==> src/rtl/count_display_driver_if.sv <==
// rtl/count_display_driver_if.sv - value/BCD/display bundle between counter, driver and board pins
// Purpose: groups the binary input, the converted BCD result and the display pins.
// Signals:
//   value [N-1:0]  binary value to display (from the counter)
//   bcd   [11:0]   last converted {hundreds, tens, ones}
//   valid          one-cycle pulse when bcd/ovf update
//   ovf            last converted value > 999
//   seg   [6:0]    {g,f,e,d,c,b,a}, active-low
//   an    [2:0]    digit enables, active-low; bit0 ones, bit1 tens, bit2 hundreds
// Modports: master = value source / display consumer, slave = the driver.
interface count_display_driver_if #(
  parameter int N = 16
);
  logic [N-1:0] value;
  logic [11:0]  bcd;
  logic         valid;
  logic         ovf;
  logic [6:0]   seg;
  logic [2:0]   an;

  modport master (output value, input bcd, valid, ovf, seg, an);
  modport slave  (input value, output bcd, valid, ovf, seg, an);
endinterface

==> src/rtl/count_display_driver.sv <==
// rtl/count_display_driver.sv - binary to BCD converter with 3-digit multiplexed 7-segment driver
// Purpose: free-running double-dabble conversion of bus.value (one result every N+2
//   cycles) and a time-multiplexed common-anode display of the registered result.
// Ports:
//   clk  system clock, all logic on posedge
//   rst  synchronous reset, active-high
//   bus  count_display_driver_if.slave: value in; bcd, valid, ovf, seg, an out
module count_display_driver #(
  parameter int N          = 16,
  parameter int SCAN_DIV   = 50000,
  parameter int BLANK_LEAD = 1
) (
  input logic                   clk,
  input logic                   rst,
  count_display_driver_if.slave bus
);

  localparam int CW = $clog2(N + 1);
  localparam int SW = (SCAN_DIV > 1) ? $clog2(SCAN_DIV) : 1;

  localparam logic [6:0] SEG_DASH  = 7'b0111111;
  localparam logic [6:0] SEG_BLANK = 7'b1111111;

  typedef enum logic [1:0] {LOAD, SHIFT, DONE} state_t;

  state_t         state;
  logic [N-1:0]   sreg;
  logic [19:0]    acc;
  logic [19:0]    acc_adj;
  logic [CW-1:0]  cnt;

  logic [SW-1:0]  scan_cnt;
  logic [1:0]     idx;
  logic [1:0]     idx_nxt;
  logic [3:0]     nib;
  logic           blank;
  logic [6:0]     seg_nxt;
  logic [2:0]     an_nxt;

  function automatic logic [6:0] seg_code(input logic [3:0] d);
    case (d)
      4'd0:    seg_code = 7'b1000000;
      4'd1:    seg_code = 7'b1111001;
      4'd2:    seg_code = 7'b0100100;
      4'd3:    seg_code = 7'b0110000;
      4'd4:    seg_code = 7'b0011001;
      4'd5:    seg_code = 7'b0010010;
      4'd6:    seg_code = 7'b0000010;
      4'd7:    seg_code = 7'b1111000;
      4'd8:    seg_code = 7'b0000000;
      4'd9:    seg_code = 7'b0010000;
      default: seg_code = SEG_BLANK;
    endcase
  endfunction

  // Pre-shift correction: any nibble >= 5 would exceed 9 after doubling, so add 3.
  always_comb begin
    acc_adj = acc;
    for (int i = 0; i < 5; i++) begin
      if (acc[4*i +: 4] >= 4'd5) acc_adj[4*i +: 4] = acc[4*i +: 4] + 4'd3;
    end
  end

  always_ff @(posedge clk) begin
    if (rst) begin
      state     <= LOAD;
      sreg      <= '0;
      acc       <= '0;
      cnt       <= '0;
      bus.bcd   <= '0;
      bus.valid <= 1'b0;
      bus.ovf   <= 1'b0;
    end else begin
      bus.valid <= 1'b0;
      case (state)
        LOAD: begin
          sreg  <= bus.value;
          acc   <= '0;
          cnt   <= CW'(N);
          state <= SHIFT;
        end
        SHIFT: begin
          {acc, sreg} <= {acc_adj, sreg} << 1;
          cnt         <= cnt - CW'(1);
          if (cnt == CW'(1)) state <= DONE;
        end
        DONE: begin
          bus.bcd   <= acc[11:0];
          bus.ovf   <= |acc[19:12];
          bus.valid <= 1'b1;
          state     <= LOAD;
        end
        default: state <= LOAD;
      endcase
    end
  end

  // Decode the digit that becomes active at the next wrap, so an and seg change together.
  always_comb begin
    idx_nxt = (idx == 2'd2) ? 2'd0 : idx + 2'd1;
    nib     = bus.bcd[3:0];
    blank   = 1'b0;
    case (idx_nxt)
      2'd1: begin
        nib   = bus.bcd[7:4];
        blank = (BLANK_LEAD != 0) && (bus.bcd[11:4] == 8'd0);
      end
      2'd2: begin
        nib   = bus.bcd[11:8];
        blank = (BLANK_LEAD != 0) && (bus.bcd[11:8] == 4'd0);
      end
      default: ;
    endcase
    seg_nxt = bus.ovf ? SEG_DASH : (blank ? SEG_BLANK : seg_code(nib));
    an_nxt  = ~(3'b001 << idx_nxt);
  end

  always_ff @(posedge clk) begin
    if (rst) begin
      scan_cnt <= '0;
      idx      <= 2'd2;
      bus.an   <= 3'b111;
      bus.seg  <= SEG_BLANK;
    end else if (scan_cnt == SW'(SCAN_DIV - 1)) begin
      scan_cnt <= '0;
      idx      <= idx_nxt;
      bus.an   <= an_nxt;
      bus.seg  <= seg_nxt;
    end else begin
      scan_cnt <= scan_cnt + SW'(1);
    end
  end

endmodule

==> src/flat_wrapper.sv <==
// flat-port wrapper written by rule: the top's interface ports become plain ports
module count_display_driver_flat 
#(
  parameter int N          = 16,
  parameter int SCAN_DIV   = 50000,
  parameter int BLANK_LEAD = 1
)
  (clk, rst, bus_value, bus_bcd, bus_valid, bus_ovf, bus_seg, bus_an);
  count_display_driver_if #(.N(N)) bus_i ();
  input logic clk;
  input logic rst;
  input wire logic [$bits(bus_i.value)-1:0] bus_value;
  output wire logic [$bits(bus_i.bcd)-1:0] bus_bcd;
  output wire logic [$bits(bus_i.valid)-1:0] bus_valid;
  output wire logic [$bits(bus_i.ovf)-1:0] bus_ovf;
  output wire logic [$bits(bus_i.seg)-1:0] bus_seg;
  output wire logic [$bits(bus_i.an)-1:0] bus_an;
  assign bus_i.value = bus_value;
  assign bus_bcd = bus_i.bcd;
  assign bus_valid = bus_i.valid;
  assign bus_ovf = bus_i.ovf;
  assign bus_seg = bus_i.seg;
  assign bus_an = bus_i.an;
  count_display_driver #(.N(N), .SCAN_DIV(SCAN_DIV), .BLANK_LEAD(BLANK_LEAD)) u_core (.clk(clk), .rst(rst), .bus(bus_i));
endmodule
==> config.mk <==
export PLATFORM = ihp-sg13g2
export DESIGN_NAME = count_display_driver_flat
export DESIGN_NICKNAME = d
export VERILOG_FILES = /design/src/rtl/count_display_driver_if.sv /design/src/rtl/count_display_driver.sv /design/src/flat_wrapper.sv
export SDC_FILE = /design/constraint.sdc
export NUM_CORES = 1
export LEC_CHECK = 0
export BUFFER_PORTS_ARGS = -buffer_cell sg13g2_buf_1
export CAP_MARGIN = 20
export CORE_MARGIN = 17
export CORE_UTILIZATION = 53
export DETAILED_ROUTE_END_ITERATION = 16
export PLACE_DENSITY = 0.77
export SYNTH_ARGS = -nofsm -noshare
export SYNTH_HDL_FRONTEND = slang
export SYNTH_SLANG_ARGS = --single-unit
export TNS_END_PERCENT = 50
==> constraint.sdc <==
create_clock -name clk -period 1.1 [get_ports clk]
set_input_delay 0.165 -clock clk [delete_from_list [all_inputs] [get_ports clk]]
set_output_delay 0.165 -clock clk [all_outputs]
set_load 0.02 [all_outputs]
==> ihp-sg13g2_excerpts/config.mk <==
# Some lines of ihp-sg13g2/config.mk
# A value set with ?= is a default, which the design's own settings replace.
export DONT_USE_CELLS += \
sg13g2_lgcp_1 \
sg13g2_sighold \
sg13g2_slgcp_1 \
sg13g2_dfrbp_2
export MIN_ROUTING_LAYER    ?= Metal2
export MAX_ROUTING_LAYER    ?= Metal5
==> ihp-sg13g2_excerpts/tech.lef <==
# Some lines of ihp-sg13g2/lef/sg13g2_tech.lef
LAYER Metal2
  TYPE ROUTING ;
  DIRECTION VERTICAL ;
  PITCH 0.48 ;
  WIDTH 0.20 ;
END Metal2
LAYER Metal3
  TYPE ROUTING ;
  DIRECTION HORIZONTAL ;
  PITCH 0.42 ;
  WIDTH 0.20 ;
END Metal3
LAYER Metal4
  TYPE ROUTING ;
  DIRECTION VERTICAL ;
  PITCH 0.48 ;
  WIDTH 0.20 ;
END Metal4
LAYER Metal5
  TYPE ROUTING ;
  DIRECTION HORIZONTAL ;
  PITCH 0.42 ;
  WIDTH 0.20 ;
END Metal5
# Some lines of ihp-sg13g2/lef/sg13g2_stdcell.lef
SITE CoreSite
  CLASS CORE ;
  SIZE 0.48 BY 3.78 ;
END CoreSite
==> ihp-sg13g2_excerpts/setRC.tcl <==
# Some lines of ihp-sg13g2/setRC.tcl
# Resistance in kohm and capacitance in pF, per um of wire. Final timing uses extracted values instead.
set_layer_rc -layer Metal2 -resistance 2.53519E-03 -capacitance 1.69121E-04
set_layer_rc -layer Metal3 -resistance 1.54329E-03 -capacitance 1.82832E-04
set_layer_rc -layer Metal4 -resistance 6.31424E-04 -capacitance 1.66454E-04
set_layer_rc -layer Metal5 -resistance 6.84051E-04 -capacitance 8.57431E-05
set_wire_rc -signal -resistance 2.07259E-03 -capacitance 1.73072E-04
set_wire_rc -clock -resistance 2.48603E-03 -capacitance 1.44812E-04
==> ihp-sg13g2_excerpts/cells.lib <==
/* Excerpt of the cell library that the flow read, with its values unchanged. It holds, for a
   selection of cell families, the type with the most instances after synthesis of run 1. Some cells
   of the worst setup path after layout of run 1 are included. Some of that path's arcs have their
   delay table, with only the index points near the path's slews and loads. Of an arc's conditions,
   only those that set its delay on the path are kept. The other tables are samples, cut to their
   first index points. Everything else is left out. */
/* ihp-sg13g2/lib/sg13g2_stdcell_typ_1p20V_25C.lib */
library (sg13g2_stdcell_typ_1p20V_25C) {
  delay_model : table_lookup;
  capacitive_load_unit (1,pf);
  leakage_power_unit : "1pW";
  time_unit : "1ns";
  voltage_unit : "1V";
  nom_temperature : 25;
  nom_voltage : 1.2;
  operating_conditions (sg13g2_stdcell_typ_1p20V_25C) {
    process : 1;
    temperature : 25;
    voltage : 1.2;
  }
  lu_table_template (TIMING_DELAY_7x7ds1) {
    variable_1 : input_net_transition;
    variable_2 : total_output_net_capacitance;
  }
  power_lut_template (passive_POWER_7x1ds1) {
    variable_1 : input_transition_time;
  }
  cell (sg13g2_a21o_2) {
    area : 14.5152;
    pin (X) {
      direction : "output";
      function : "((A1*A2)+B1)";
      timing () {
        related_pin : "A1";
        timing_sense : positive_unate;
        timing_type : combinational;
        when : "!B1";
        cell_fall (TIMING_DELAY_7x7ds1) {
          index_1 ("0.0186, 0.0966");
          index_2 ("0.001, 0.0468");
          values ( \
            "0.116168, 0.192407", \
            "0.146876, 0.22352" \
          );
        }
      }
    }
    pin (A1) {
      direction : "input";
      capacitance : 0.00289873;
    }
    pin (A2) {
      direction : "input";
      capacitance : 0.00289238;
    }
    pin (B1) {
      direction : "input";
      capacitance : 0.00274853;
    }
  }
  cell (sg13g2_a21oi_1) {
    area : 9.072;
    cell_leakage_power : 114.477;
    pin (Y) {
      direction : "output";
      function : "!((A1*A2)+B1)";
    }
    pin (A1) {
      direction : "input";
      capacitance : 0.00301392;
    }
    pin (A2) {
      direction : "input";
      capacitance : 0.00304949;
    }
    pin (B1) {
      direction : "input";
      capacitance : 0.00287829;
    }
  }
  cell (sg13g2_a221oi_1) {
    area : 14.5152;
    pin (Y) {
      direction : "output";
      function : "!((A1*A2)+(B1*B2)+C1)";
      timing () {
        related_pin : "B1";
        timing_sense : negative_unate;
        timing_type : combinational;
        when : "(A1 * !A2 * B2 * !C1)";
        cell_rise (TIMING_DELAY_7x7ds1) {
          index_1 ("0.0186, 0.0966, 0.174");
          index_2 ("0.001, 0.0234");
          values ( \
            "0.0954356, 0.296232", \
            "0.122105, 0.32595", \
            "0.141586, 0.351917" \
          );
        }
      }
    }
    pin (A1) {
      direction : "input";
      capacitance : 0.00296655;
    }
    pin (A2) {
      direction : "input";
      capacitance : 0.00300247;
    }
    pin (B1) {
      direction : "input";
      capacitance : 0.00292453;
    }
    pin (B2) {
      direction : "input";
      capacitance : 0.00302059;
    }
    pin (C1) {
      direction : "input";
      capacitance : 0.0028559;
    }
  }
  cell (sg13g2_a22oi_1) {
    area : 10.8486;
    pin (Y) {
      direction : "output";
      function : "!((A1*A2)+(B1*B2))";
      timing () {
        related_pin : "A1";
        timing_sense : negative_unate;
        timing_type : combinational;
        when : "(A2 * B1)";
        cell_fall (TIMING_DELAY_7x7ds1) {
          index_1 ("0.0966, 0.174");
          index_2 ("0.001, 0.0234");
          values ( \
            "0.0760862, 0.181709", \
            "0.0964667, 0.219119" \
          );
        }
      }
    }
    pin (A1) {
      direction : "input";
      capacitance : 0.00310361;
    }
    pin (A2) {
      direction : "input";
      capacitance : 0.00309569;
    }
    pin (B1) {
      direction : "input";
      capacitance : 0.00303787;
    }
    pin (B2) {
      direction : "input";
      capacitance : 0.00301539;
    }
  }
  cell (sg13g2_dfrbpq_1) {
    area : 48.9888;
    cell_leakage_power : 510.516;
    pin (Q) {
      direction : "output";
      function : "IQ";
    }
    pin (CLK) {
      direction : "input";
      capacitance : 0.00276968;
      internal_power () {
        rise_power (passive_POWER_7x1ds1) {
          index_1 ("0.0186, 0.0966, 0.174");
          values ( \
            "0.0110468, 0.0106605, 0.0106869" \
          );
        }
      }
    }
    pin (D) {
      direction : "input";
      capacitance : 0.00141962;
    }
    pin (RESET_B) {
      direction : "input";
      capacitance : 0.00508666;
    }
    ff (IQ,IQN) {
      clear : "RESET_B'";
      clocked_on : "CLK";
      next_state : "D";
    }
  }
  cell (sg13g2_dfrbpq_2) {
    area : 50.8032;
    pin (Q) {
      direction : "output";
      function : "IQ";
      timing () {
        related_pin : "CLK";
        timing_sense : non_unate;
        timing_type : rising_edge;
        cell_rise (TIMING_DELAY_7x7ds1) {
          index_1 ("0.0186, 0.0966");
          index_2 ("0.001, 0.0468, 0.078");
          values ( \
            "0.167479, 0.239245, 0.282804", \
            "0.205028, 0.276785, 0.320311" \
          );
        }
      }
    }
    pin (CLK) {
      direction : "input";
      capacitance : 0.00277906;
    }
    pin (D) {
      direction : "input";
      capacitance : 0.00142328;
    }
    pin (RESET_B) {
      direction : "input";
      capacitance : 0.00513072;
    }
    ff (IQ,IQN) {
      clear : "RESET_B'";
      clocked_on : "CLK";
      next_state : "D";
    }
  }
  cell (sg13g2_mux2_1) {
    area : 18.144;
    pin (X) {
      direction : "output";
      function : "(!S*A0)+(S*A1)";
      timing () {
        related_pin : "S";
        timing_sense : negative_unate;
        timing_type : combinational;
        when : "(A0 * !A1)";
        cell_fall (TIMING_DELAY_7x7ds1) {
          index_1 ("0.0186, 0.0966");
          index_2 ("0.001, 0.0234");
          values ( \
            "0.138607, 0.204684", \
            "0.171992, 0.237997" \
          );
        }
      }
    }
    pin (A0) {
      direction : "input";
      capacitance : 0.00278055;
    }
    pin (A1) {
      direction : "input";
      capacitance : 0.00288461;
    }
    pin (S) {
      direction : "input";
      capacitance : 0.00505031;
    }
  }
  cell (sg13g2_nand2_1) {
    area : 7.2576;
    cell_leakage_power : 81.2456;
    pin (Y) {
      direction : "output";
      function : "!(A*B)";
    }
    pin (A) {
      direction : "input";
      capacitance : 0.00288593;
    }
    pin (B) {
      direction : "input";
      capacitance : 0.00297812;
    }
  }
  cell (sg13g2_nor2_1) {
    area : 7.2576;
    cell_leakage_power : 82.9235;
    pin (Y) {
      direction : "output";
      function : "!(A+B)";
    }
    pin (A) {
      direction : "input";
      capacitance : 0.00304068;
    }
    pin (B) {
      direction : "input";
      capacitance : 0.00291906;
    }
  }
  cell (sg13g2_xnor2_1) {
    area : 14.5152;
    pin (Y) {
      direction : "output";
      function : "!(A^B)";
      timing () {
        related_pin : "A";
        timing_sense : positive_unate;
        timing_type : combinational;
        when : "B";
        cell_fall (TIMING_DELAY_7x7ds1) {
          index_1 ("0.0186, 0.0966, 0.174");
          index_2 ("0.001, 0.0234");
          values ( \
            "0.071193, 0.16795", \
            "0.106734, 0.203694", \
            "0.130174, 0.227612" \
          );
        }
      }
    }
    pin (A) {
      direction : "input";
      capacitance : 0.00562179;
    }
    pin (B) {
      direction : "input";
      capacitance : 0.00508831;
    }
  }
}
# Word-level counts from Yosys, hierarchy flattened
# Memory sizes are Yosys's and may differ from the RTL's.
# Cells that the tools add are included.
# word_totals
ff_bits,85
latch_bits,0
ramBits,0
romBits,112
inputBits,18
out_inout_bits,24
elab_cells,57
mem_count,1
# op_classes
add_sub_neg,8
n_mul,0
div_mod_pow,0
order_cmp,5
n_eq_ne,8
shifts,1
mux,16
bitwise_logic,1
reduce_logical,6
# mem_list
name,words,width,read_ports,rd_ports_with_merged_regs,wr,line_no,rtl
(name not given),16,7,1,0,0,count_display_driver.sv:41,case (d)
# op_table
cell,count
$pmux 20 s2,1
$pmux 16 s2,1
$ge 4x3->1 const B,5
$add 16x1->16 const B,1
$add 4x2->4 const B,4
$eq 16x16->1 const B,1
$mux 4,4
$mux 7,2
$pmux 5 s2,1
$logic_not 8->1,1
$pmux 4 s2,1
$reduce_or 8->1,1
$eq 2x2->1 const B,3
$eq 5x1->1 const B,1
$sub 5x1->5 const B,1
$eq 2x1->1 const B,2
$logic_not 4->1,1
$mux 2,2
$pmux 2 s2,1
$add 3x2->3 const B,1
$mux 3,1
$not 3->3,1
$shl 1x2->3 const A,1
$add 2x1->2 const B,1
6 further kinds,6

# Logic depth before layout (Yosys ltp)
# Gate-level depths: netlist of run 1.
# An unclocked memory read counts as a cell.
# logic_depth
ltp_word,7
depth_mapped,7
mapped_depth_nobuf,5

# Least setup slack after synthesis of run 1
# OpenSTA, ideal clock, no wires.
# synth_timing
kind,register to register
from,register u_core.scan_cnt[1]
to,register u_core.scan_cnt[13]
setup_ns,0.121
arrival_time_ns,0.967
required_ns,0.979
path_slack_ns,0.012
path_stages_with_launch,8
period_less_slack_ns,1.088
path_cell_list,dfrbpq_1 and4_1 buf_8 and4_1 buf_2 nand4_1 xor2_1 nor2_1
# synth_via
elab_chain_cells,2
# synth_lines
item,line_no,rtl
"start, declared",count_display_driver.sv:32,logic [SW-1:0] scan_cnt;
"start signal, assigned",count_display_driver.sv:130,scan_cnt <= scan_cnt + SW'(1);
"parallel branches: the longest is 2 deep, another holds $add 16x1->16",-,
# Several ways; the timed one is not identified.
# A chain may end at the register's enable or synchronous reset.

# Worst setup path in the final report of run 1
# layout_timing
from,register u_core.idx[0]
to,register u_core.bus.seg[0] (netlist name)
# layout_via
elab_chain_cells,7
# layout_lines
item,line_no,rtl
"start, declared",count_display_driver.sv:33,logic [1:0] idx;
"start signal, assigned",count_display_driver.sv:126,idx <= idx_nxt;
$add 2x1->2 or $eq 2x2->1 (tied branches),count_display_driver.sv:100,idx_nxt = (idx == 2'd2) ? 2'd0 : idx + 2'd1;
$mux 2 *,count_display_driver.sv:100,
$eq 2x2->1 or $eq 2x1->1 (tied branches),count_display_driver.sv:103,case (idx_nxt)
$pmux 4 s2,count_display_driver.sv:103,
$mem_v2 16x7,-,
$mux 7 * (2 in a row),count_display_driver.sv:114,seg_nxt = bus.ovf ? SEG_DASH : (blank ? SEG_BLANK : seg_code(nib));
# Mark *: on every way between the ends. The rest lies on a longest branch, timed or not.

# The excerpt's cells in the synthesized netlist of run 1
# synth_cell_usage
cell_type,count,total_area_um2
nand2_1,87,631.4
dfrbpq_1,85,4164.0
a21oi_1,61,553.4
nor2_1,59,428.2
a22oi_1,12,130.2
xnor2_1,11,159.7
mux2_1,6,108.9
a221oi_1,4,58.1
other types (24),173,1701.9
all cells,498,7935.7

# Cell delays on the worst setup path of the routed design of run 1
# Extracted parasitics: loads include the wires, and delays are computed at the effective capacitance, not at the whole load.
# layout_launch
kind,register to register
launch_clk_at_ns,0.3348
# layout_path_arcs
cell_type,pins,edges,input_wire_delay_ns,input_transition_ns,load_pF,cell_delay_ns
dfrbpq_2,CLK->Q,rise->rise,0.0000,0.0342,0.0303,0.2208
mux2_1,S->X,rise->fall,0.0001,0.0724,0.0168,0.2082
a21o_2,A1->X,fall->fall,0.0002,0.0762,0.0224,0.1743
xnor2_1,A->Y,fall->fall,0.0006,0.0586,0.0035,0.1004
a221oi_1,B1->Y,fall->rise,0.0000,0.0443,0.0084,0.1708
a22oi_1,A1->Y,rise->fall,0.0000,0.1735,0.0042,0.1138
# layout_path_end
arrival_time_ns,1.3241
required_ns,1.3049
path_slack_ns,-0.0192

==> impl_metrics.csv, run 1 <==
group,metric,value,unit
worst_setup_path,worstReg2RegEnd,"u_core.bus.seg[0]",
worst_setup_path,required,1.30,ns
worst_hold_path,worstHoldPathCells,3,
pwr,powerDensity,663.0,mW/mm²
global_routing,first_global_vias,3836,
final_layout,final_cell_mix,"buf_1, nand2_1, tiehi",
die,die_w,156.4,µm
run_status,violations,"fanout limit, setup timing",
final_layout,seq_area,0.004169,mm²
final_layout,layout.nets,697,
global_routing,grt_max_degree,17,
die,die_y,156.4,µm
sta,relSlewSlack,91.93,%
sta,drv_fanout,1,
die,n_tap_cell,0,
sta,worstMarginPinSlew,0.2023,ns
yosys,yosys_register_bits,85,
worst_setup_path,cp_max_fo,6,
sta,min_period,1.119,ns
placement,dp_cells,653,
sta,max_freq,0.8935,GHz
die,die_area,0.02445,mm²
yosys,ys_seq_area_share,52.47,%
routing,viasPerCell,5.517,
worst_setup_path,r2r_cells,5,
placement,hpwl,9975,µm
clock_network,htree_levels,4,
clock_network,clockBufferDepth,2,
yosys,ys_warn_count,1,
yosys,synth.distinct_cells,32,
global_routing,grt-ovfl-total,0,
sta,worst_slack,-0.01918,ns
die,ios,42,
worst_setup_path,endpoint_kind,"register",
worst_setup_path,worstSetupPathType,"reg -> reg",
routing,wl_per_cell,19.62,µm
yosys,syn_area,0.007936,mm²
worst_setup_path,worst_r2r_startpoint,"u_core.idx[0]",
sta,hold_viol,0,
sta,period_share,101.7,%
clock_network,clkSinkCount,85,
routing,final_antenna_net_count,0,
worst_hold_path,min-delay-start,"bus_value[0]",
global_routing,grt_use_total,7.701,%
sta,holdWs,0.02616,ns
routing,drtPass1Iterations,5,
global_routing,antenna_found_initial,0,
run_status,outcome,"finished with violations",
clock_network,cts_root_buf,"buf_4",
final_layout,n_fill_cell,719,
job,max_cap_viol_count,0,
clock_network,insertion_delay,0.34,ns
sta,setup_viol,4,
placement,gp_congestion,0.4694,
die,fp-row-count,31,
clock_network,cts_buffers,17,
sta,maxSlewViolCount,0,
routing,vias,3796,
final_layout,multi_input_area,0.003418,mm²
final_layout,n_antenna_cell,0,
final_layout,layout_commonest_cell,"buf_1",
worst_setup_path,r2r_slack,-0.02,ns
die,start_util,55.55,%
worst_setup_path,cp-start-kind,"register",
final_layout,layout-drive-gt1-share,9.012,%
global_routing,grt_pass1_wl,22260,µm
worst_hold_path,min_path_type,"in -> reg",
sta,rsz0062_at_grt,"yes",
pwr,ir_drop,9.157,mV
die,core,0.01429,mm²
final_layout,fin_cells,688,
yosys,synth.avg_cell_area,15.94,µm²
routing,remaining_drc_errors,0,
worst_hold_path,holdPathEnd,"u_core.sreg[0]",
sta,fin_worst_skew,0.006469,ns
final_layout,syn_to_final_growth,21.90,%
placement,place_ws,-0.07510,ns
yosys,synth_cells,498,
clock_network,cts_tree,"built",
worst_setup_path,cp.arrival,1.32,ns
placement,port_buffers,41,
pwr,p_leak,332.1,nW
clock_network,clk_pin_slew_worst_paths,0.04,ns
routing,drtIter0Drc,256,
routing,wl,13500,µm
-- cell type report --
class	instances	area share [%]
clock buffer	17	4.051
clock inverter	11	0.6189
inverter	8	0.4876
multi-input combinational	362	35.33
sequential	85	43.10
tie	85	6.377
timing repair buffer	120	10.03
-- worst max-delay path by stage --
stage / start / slack [ns] / end / depth (start not counted)
floorplan: u_core.scan_cnt[1] / 0.01 / u_core.scan_cnt[13] / 7
global placement: u_core.idx[0] / -0.01 / u_core.bus.seg[2] / 6
detailed placement: u_core.idx[0] / -0.08 / u_core.bus.seg[2] / 6
CTS: u_core.idx[0] / -0.01 / u_core.bus.seg[1] / 5
global route: u_core.idx[0] / -0.07 / u_core.bus.seg[0] / 5
finish: u_core.idx[0] / -0.02 / u_core.bus.seg[0] / 5
-- metal layers --
| layer | vias to the layer above | GRT usage, % | wire length [µm] |
|---|---|---|---|
| Metal5 | - | 0 | 10 |
| Metal4 | 3 | 0.5026 | 707 |
| Metal3 | 119 | 11.21 | 5252 |
| Metal2 | 1638 | 20.14 | 7528 |
| Metal1 | 2036 | - | - |
-- metrics by stage --
stage / total power [mW] / instance area (µm²) / setup TNS (ns) / util (%)
4_1_cts: 6.438 / 9522 / -0.03234 / 66.65
3_5_place_dp: 4.512 / 9009 / -0.4080 / 63.06
5_1_grt: 6.636 / 9674 / -0.5490 / 67.72
2_1_floorplan: 4.439 / 8546 / 0 / -
6_report: 6.415 / 9674 / -0.04677 / 67.72
3_3_place_gp: 4.503 / 9009 / -0.03184 / 63.06
-- state kept, by name (all words and copies together), names as in the netlist --
register          cells
u_core.acc           20
u_core.bus.bcd       12
u_core.scan_cnt      16
u_core.sreg          16
u_core.state          2
u_core.cnt            5
u_core.bus.an         3
u_core.bus.valid      1
u_core.bus.seg        7
u_core.bus.ovf        1
u_core.idx            2
-- cells by family (layout without fill, tap and decap cells) --
| family | after synthesis | in the layout | synth area share, % |
|---|---|---|---|
| and+or+nand+nor | 212 | 212 | 21.56 |
| muxes | 6 | 6 | 1.372 |
| AOI/OAI and AO/OA | 122 | 122 | 14.97 |
| xor gates and xnor gates | 22 | 22 | 4.024 |
| buffers and inverters | 50 | 156 | 5.510 |
| DFF | 85 | 85 | 52.47 |
| other | 1 | 85 | 0.09145 |
-- synth_stat cells --
master    number  area, µm²
a21oi_1       61      553.4
a21oi_2        3      43.55
nand3b_1       1      12.70
buf_2          9      81.65
and3_1         1      12.70
xor2_1        11      159.7
and4_1         3      43.55
a22oi_1       12      130.2
and2_1         9      81.65
nor4_1         9      97.98
or3_1          1      12.70
buf_4          3      43.55
mux2_1         6      108.9
inv_2          1      7.258
nand3_1        6      54.43
nor3_1        14      127.0
nand4_1        4      43.55
dfrbpq_1      85       4164
a221oi_1       4      58.06
buf_1         27      196.0
or2_1          6      54.43
nor2_1        59      428.2
nor2b_1        7      63.50
o21ai_1       36      326.6
nand2_1       87      631.4
nand2_2        1      10.89
a21o_1         6      76.20
inv_1          7      38.10
tiehi          1      7.258
buf_8          3      70.76
nand2b_1       4      36.29
xnor2_1       11      159.7
-- power breakdown --
part	internal [mW]	switching, mW
Combinational	0.0967	0.161
Clock	1.13	0.803
Sequential	4.20	0.0276
-- critical path, stage by stage, from the launching register on --
cell      delay, ns
dfrbpq_2       0.22
mux2_1         0.21
a21o_2         0.17
xnor2_1        0.10
a221oi_1       0.17
a22oi_1        0.11
-- timing repair --
item	4_1_cts	5_1_grt
pin swaps	8	7
endpoints found under the setup margin	21	38
gates cloned	0	0
hold buffers	0	0
resized for setup	11	24
setup buffers	3	4
Note: power is estimated with default switching activity, not from simulation.
==> run 2: changes to the inputs <==
--- a/config.mk
+++ b/config.mk
@@ -14,4 +14,3 @@
 export SYNTH_ARGS = -nofsm -noshare
 export SYNTH_HDL_FRONTEND = slang
 export SYNTH_SLANG_ARGS = --single-unit
-export TNS_END_PERCENT = 50
==> run 2 against run 1 <==
  * The flow still finishes with violations (fanout limit, setup timing)
  * Critical path depth did not move
  * Final area shrank 0.13%
  * Routed wire length decreased by 0.11%
  * Via count fell by 0.37%
  * Highest routed layer is now Metal4
==> impl_metrics.csv, run 2 (synthesis gave the netlist of run 1 again) <==
group,metric,value,unit
sta,hold_viol,0,
pwr,clockPowerShare,30.1,%
worst_setup_path,cpMaxStageDelayCell,"dfrbpq_2",
clock_network,clkSinkCount,85,
final_layout,seq_area,0.004168,mm²
routing,viasPerCell,5.505,
worst_setup_path,worst_r2r_startpoint,"u_core.idx[0]",
final_layout,final_cell_mix,"buf_1, nand2_1, tiehi",
pwr,internal_power,5.423,mW
routing,vias,3782,
final_layout,layout_commonest_cell,"buf_1",
clock_network,insertion_delay,0.34,ns
final_layout,syn_to_final_growth,21.74,%
pwr,p_comb_share,4.0,%
sta,maxSlewViolCount,0,
die,die_y,156.4,µm
job,max_cap_viol_count,0,
routing,wl,13480,µm
die,n_tap_cell,0,
routing,drtIter0Drc,232,
final_layout,design_area,0.009662,mm²
die,fp-row-count,31,
worst_hold_path,min-delay-start,"bus_value[0]",
global_routing,grt_pass1_wl,22260,µm
global_routing,grt_use_total,7.701,%
sta,drv_fanout,1,
final_layout,top_register,"u_core.acc",
die,die_w,156.4,µm
pwr,power_switching,994.5,µW
sta,max_freq,0.8961,GHz
sta,final.setup.tns,-0.04136,ns
pwr,p_leak,332.2,nW
pwr,ir_drop,9.155,mV
global_routing,first_global_vias,3836,
worst_hold_path,holdPathEnd,"u_core.sreg[0]",
run_status,violations,"fanout limit, setup timing",
die,start_util,55.55,%
placement,port_buffers,41,
routing,final_antenna_net_count,0,
pwr,powerDensity,664.2,mW/mm²
sta,rsz0062_at_grt,"yes",
worst_setup_path,crit_family,"compound AO/OA/AOI/OAI gates",
final_layout,n_antenna_cell,0,
final_layout,multi_input_area,0.003417,mm²
final_layout,layout.nets,696,
sta,worst_slack,-0.01594,ns
worst_setup_path,r2r_cells,5,
die,ios,42,
sta,min_period,1.116,ns
global_routing,antenna_found_initial,0,
sta,setup_viol,3,
placement,gp_congestion,0.4694,
placement,dp_cells,653,
final_layout,n_fill_cell,721,
sta,period_share,101.4,%
routing,wl_per_cell,19.63,µm
sta,relSlewSlack,91.86,%
routing,drtPass1Iterations,5,
worst_setup_path,cpPeakStageDelay,0.22,ns
worst_hold_path,min_path_type,"in -> reg",
sta,fin_worst_skew,0.006497,ns
placement,hpwl,9975,µm
run_status,outcome,"finished with violations",
worst_setup_path,worstPathCellList,"mux2_1 > a21o_2 > xnor2_1 > a221oi_1 > a22oi_1",
clock_network,clk_pin_slew_worst_paths,0.04,ns
clock_network,clockBufferDepth,2,
final_layout,fin_cells,687,
global_routing,grt_max_degree,17,
die,core,0.01429,mm²
pwr,p_seq_share,65.9,%
pwr,netSwitchingFraction,15.50,%
worst_setup_path,crit_buf_inv,0,
worst_setup_path,endpoint_kind,"register",
clock_network,cts_tree,"built",
placement,place_ws,-0.07510,ns
pwr,power.total,6.417,mW
clock_network,cts_buffers,17,
final_layout,layout-drive-gt1-share,8.588,%
worst_setup_path,worstReg2RegEnd,"u_core.bus.seg[0]",
worst_setup_path,cp_max_fo,6,
global_routing,grt-ovfl-total,0,
worst_setup_path,cp-start-kind,"register",
clock_network,cts_root_buf,"buf_4",
worst_hold_path,worstHoldPathCells,3,
worst_setup_path,worstSetupPathType,"reg -> reg",
clock_network,ctsHoldBuffers,0,
final_layout,largest_register_ffs,20,
clock_network,htree_levels,4,
sta,worstMarginPinSlew,0.2041,ns
worst_setup_path,cp.arrival,1.32,ns
worst_setup_path,required,1.31,ns
placement,placed_area,0.009009,mm²
worst_setup_path,r2r_slack,-0.02,ns
final_layout,reg_top3,"u_core.acc: 20 flops, u_core.scan_cnt: 16 flops, u_core.sreg: 16 flops",
routing,remaining_drc_errors,0,
die,die_area,0.02445,mm²
==> run 2: cell count changes in the layout (fill, tap and decap cells not counted) <==
cell	delta
and2_1	+1
dfrbpq_1	+1
dfrbpq_2	-1
buf_2	-1
and2_2	-1
==> run 2: power groups by stage <==
stage,registers (mW),clock network [mW],logic [mW]
3_5_place_dp,4.27,0,0.242
5_1_grt,4.23,2.11,0.295
4_1_cts,4.23,1.97,0.245
3_3_place_gp,4.27,0,0.236
2_1_floorplan,4.26,0,0.176
6_report,4.23,1.93,0.258
==> run 2: routing by layer <==
metal	routed length (µm)	share of wire, %	track usage [%]
Metal4	748	5.5	0.5026
Metal5	0	0	0
Metal2	7467	55	20.14
Metal3	5267	39	11.21
==> run 2: timing repair <==
item / in CTS / in global routing
setup buffers: 3 / 4
setup endpoints to repair: 21 / 38
resized for setup: 11 / 21
pin swaps: 8 / 6
gates cloned: 0 / 0
==> run 2: per-stage QoR <==
stage / util (%) / hold slack, ns
4_1_cts: 66.65 / 0.01091
2_1_floorplan: - / 0.2795
6_report: 67.63 / 0.02641
3_3_place_gp: 63.06 / 0.3007
3_5_place_dp: 63.06 / 0.3045
5_1_grt: 67.63 / 0.007730
==> run 2: worst min-delay path: cells and delay by family <==
kind            cells  cell delay (ns)
compound gates      1             0.07
buf+inv             1             0.05
simple gates        1             0.04
==> run 2: layout make-up <==
class                   instances  area share (%)
flip-flops and latches         85           43.14
multi-input cells             362           35.36
repair buffers                119           9.953
tie cells                      85           6.385
clock buffers                  17           4.056
clock inverters                11          0.6197
inverters                       8          0.4883
==> run 2: worst max-delay path by stage <==
stage                          end  cells after the start                from
4_1_cts          u_core.bus.seg[1]                      5       u_core.idx[0]
2_1_floorplan  u_core.scan_cnt[13]                      7  u_core.scan_cnt[1]
6_report         u_core.bus.seg[0]                      5       u_core.idx[0]
3_5_place_dp     u_core.bus.seg[2]                      6       u_core.idx[0]
5_1_grt          u_core.bus.seg[0]                      5       u_core.idx[0]
3_3_place_gp     u_core.bus.seg[2]                      6       u_core.idx[0]
==> run 3: changes to the inputs <==
--- a/config.mk
+++ b/config.mk
@@ -7,10 +7,12 @@
 export LEC_CHECK = 0
 export BUFFER_PORTS_ARGS = -buffer_cell sg13g2_buf_1
 export CAP_MARGIN = 20
+export CELL_PAD_IN_SITES_DETAIL_PLACEMENT = 2
+export CELL_PAD_IN_SITES_GLOBAL_PLACEMENT = 2
 export CORE_MARGIN = 17
-export CORE_UTILIZATION = 53
+export CORE_UTILIZATION = 36
 export DETAILED_ROUTE_END_ITERATION = 16
-export PLACE_DENSITY = 0.77
+export PLACE_DENSITY_LB_ADDON = 0.1
 export SYNTH_ARGS = -nofsm -noshare
 export SYNTH_HDL_FRONTEND = slang
 export SYNTH_SLANG_ARGS = --single-unit
==> run 3 against run 2 <==
  * The run still ends with fanout limit, setup timing unresolved
  * Routed wire length rose by 26%
  * Die area rose by 36%
  * Non-clock buffer count rose by 22
  * Cell count rose by 3.2%
  * Count of clock-buffer cells in the layout did not move
  * Setup slack got worse by 0.075 ns
==> impl_metrics.csv, run 3 (synthesis gave the netlist of run 1 again) <==
group,metric,value,unit
run_status,outcome,"finished with violations",
run_status,violations,"fanout limit, setup timing",
clock_network,cts_tree,"built",
routing,final_antenna_net_count,0,
sta,hold_viol,0,
sta,period_share,108.2,%
clock_network,cts_root_buf,"buf_8",
final_layout,layout_commonest_cell,"buf_1",
final_layout,top_register,"u_core.acc",
final_layout,syn_to_final_growth,30.20,%
pwr,clockPowerShare,41.8,%
global_routing,grt_pass1_wl,27020,µm
die,ios,42,
placement,place_ws,-0.1169,ns
die,n_tap_cell,0,
final_layout,layout.nets,718,
sta,worstMarginPinSlew,0.2231,ns
routing,wl,17040,µm
die,start_util,37.37,%
pwr,netSwitchingFraction,15.85,%
worst_setup_path,cp-start-kind,"register",
routing,drtPass1Iterations,4,
routing,wl_per_cell,24.03,µm
routing,drtIter0Drc,172,
placement,hpwl,12080,µm
placement,port_buffers,41,
worst_hold_path,min_path_type,"in -> reg",
routing,routed-wl-metal3,6439,µm
die,fp-row-count,38,
worst_setup_path,cp_max_fo,4,
routing,remaining_drc_errors,0,
routing,vias,3826,
sta,holdWs,0.07284,ns
worst_setup_path,worstSetupPathType,"reg -> reg",
clock_network,clkSinkCount,85,
sta,fin_worst_skew,0.003566,ns
die,core,0.02124,mm²
global_routing,antenna_found_initial,0,
pwr,p_comb_share,3.6,%
job,max_cap_viol_count,0,
worst_setup_path,required,1.27,ns
final_layout,largest_register_ffs,20,
sta,final.setup.tns,-0.3316,ns
die,die_y,182.5,µm
final_layout,final_cell_mix,"buf_1, tiehi, nand2_1",
final_layout,n_antenna_cell,0,
final_layout,layout-drive-gt1-share,11.14,%
clock_network,insertion_delay,0.30,ns
sta,relSlewSlack,91.10,%
sta,setup_viol,6,
clock_network,htree_levels,4,
clock_network,clockBufferDepth,2,
sta,drv_fanout,1,
routing,viasPerCell,5.396,
global_routing,first_global_vias,4220,
clock_network,cts_buffers,17,
global_routing,grt-ovfl-total,0,
global_routing,grt_use_total,6.951,%
pwr,power_switching,1.228,mW
sta,rsz0062_at_grt,"yes",
sta,worst_slack,-0.09051,ns
final_layout,reg_top3,"u_core.acc: 20 flops, u_core.scan_cnt: 16 flops, u_core.sreg: 16 flops",
pwr,p_seq_share,54.7,%
placement,gp_congestion,0.4675,
die,die_w,182.5,µm
worst_setup_path,cp.arrival,1.36,ns
die,die_area,0.03330,mm²
global_routing,grt_max_degree,17,
routing,routedLengthmetal2,10350,µm
clock_network,clk_pin_slew_worst_paths,0.03,ns
worst_setup_path,endpoint_kind,"register",
routing,dr_wl_metal4,247,µm
pwr,ir_drop,23.65,mV
sta,max_freq,0.8400,GHz
pwr,internal_power,6.518,mW
sta,maxSlewViolCount,0,
pwr,powerDensity,749.7,mW/mm²
final_layout,n_fill_cell,1402,
sta,min_period,1.191,ns
pwr,p_leak,714.7,nW
==> run 3: changes by cell type in the layout (fill, tap and decap cells not counted), sizes merged <==
cell  previous run  this run
buf            136       158
==> run 3: area by class of cell <==
type | instances | area (µm²) | share of cell area [%]
clock buffer | 17 | 749.3 | 7.252
sequential | 85 | 4173 | 40.39
tie | 85 | 616.9 | 5.970
multi-input combinational | 362 | 3447 | 33.36
inverter | 8 | 47.17 | 0.4565
clock inverter | 11 | 59.88 | 0.5795
timing repair buffer | 141 | 1239 | 11.99
==> run 3: per-layer routing <==
metal,track usage (%),share of wire (%),up-vias
Metal2,19.58,61,1716
Metal1,-,-,2077
Metal5,0,0,-
Metal4,0,1.4,0
Metal3,9.438,38,33
==> run 3: metrics by stage <==
| step | std cells | total power [mW] | instance area (µm²) | utilization [%] |
|---|---|---|---|---|
| final | 709 | 7.747 | 10330 | 48.66 |
| after floorplan | 582 | 4.439 | 8546 | - |
| after CTS | 698 | 7.798 | 10140 | 47.75 |
| after global routing | 709 | 8.000 | 10330 | 48.66 |
| after global placement | 656 | 4.524 | 9143 | 43.05 |
| after detailed placement | 656 | 4.533 | 9143 | 43.05 |
==> run 3: worst paths after layout <==
kind,from,end,slack (ns),cells after the start
worst max-delay path,u_core.idx[0],u_core.bus.seg[5],-0.09,7
worst min-delay path,bus_value[0],u_core.sreg[0],0.07,3
worst max register to register,u_core.idx[0],u_core.bus.seg[5],-0.09,7
worst min register to register,u_core.bus.an[0],u_core.bus.an[0],0.31,2
==> run 3: power by group through the flow <==
stage / clock, mW / sequential [mW] / combinational [mW]
after floorplan: 0 / 4.26 / 0.176
after global placement: 0 / 4.27 / 0.255
after detailed placement: 0 / 4.27 / 0.262
after CTS: 3.30 / 4.23 / 0.264
after global routing: 3.44 / 4.24 / 0.317
final: 3.24 / 4.24 / 0.275
==> run 3: critical path, stage by stage, from the launching register on <==
cell and delay [ns]:
dfrbpq_2 0.22, mux2_1 0.20, a21o_2 0.16, buf_1 0.11
buf_1 0.10, nor2_1 0.11, o21ai_1 0.09, a22oi_1 0.08
==> run 3: timing repair <==
action                     4_1_cts  5_1_grt
gates resized for setup         12       26
setup buffers                   14       12
hold endpoints to repair         0        0
pin swaps                       13       20
hold buffers                     0        0
setup endpoints to repair       23       23
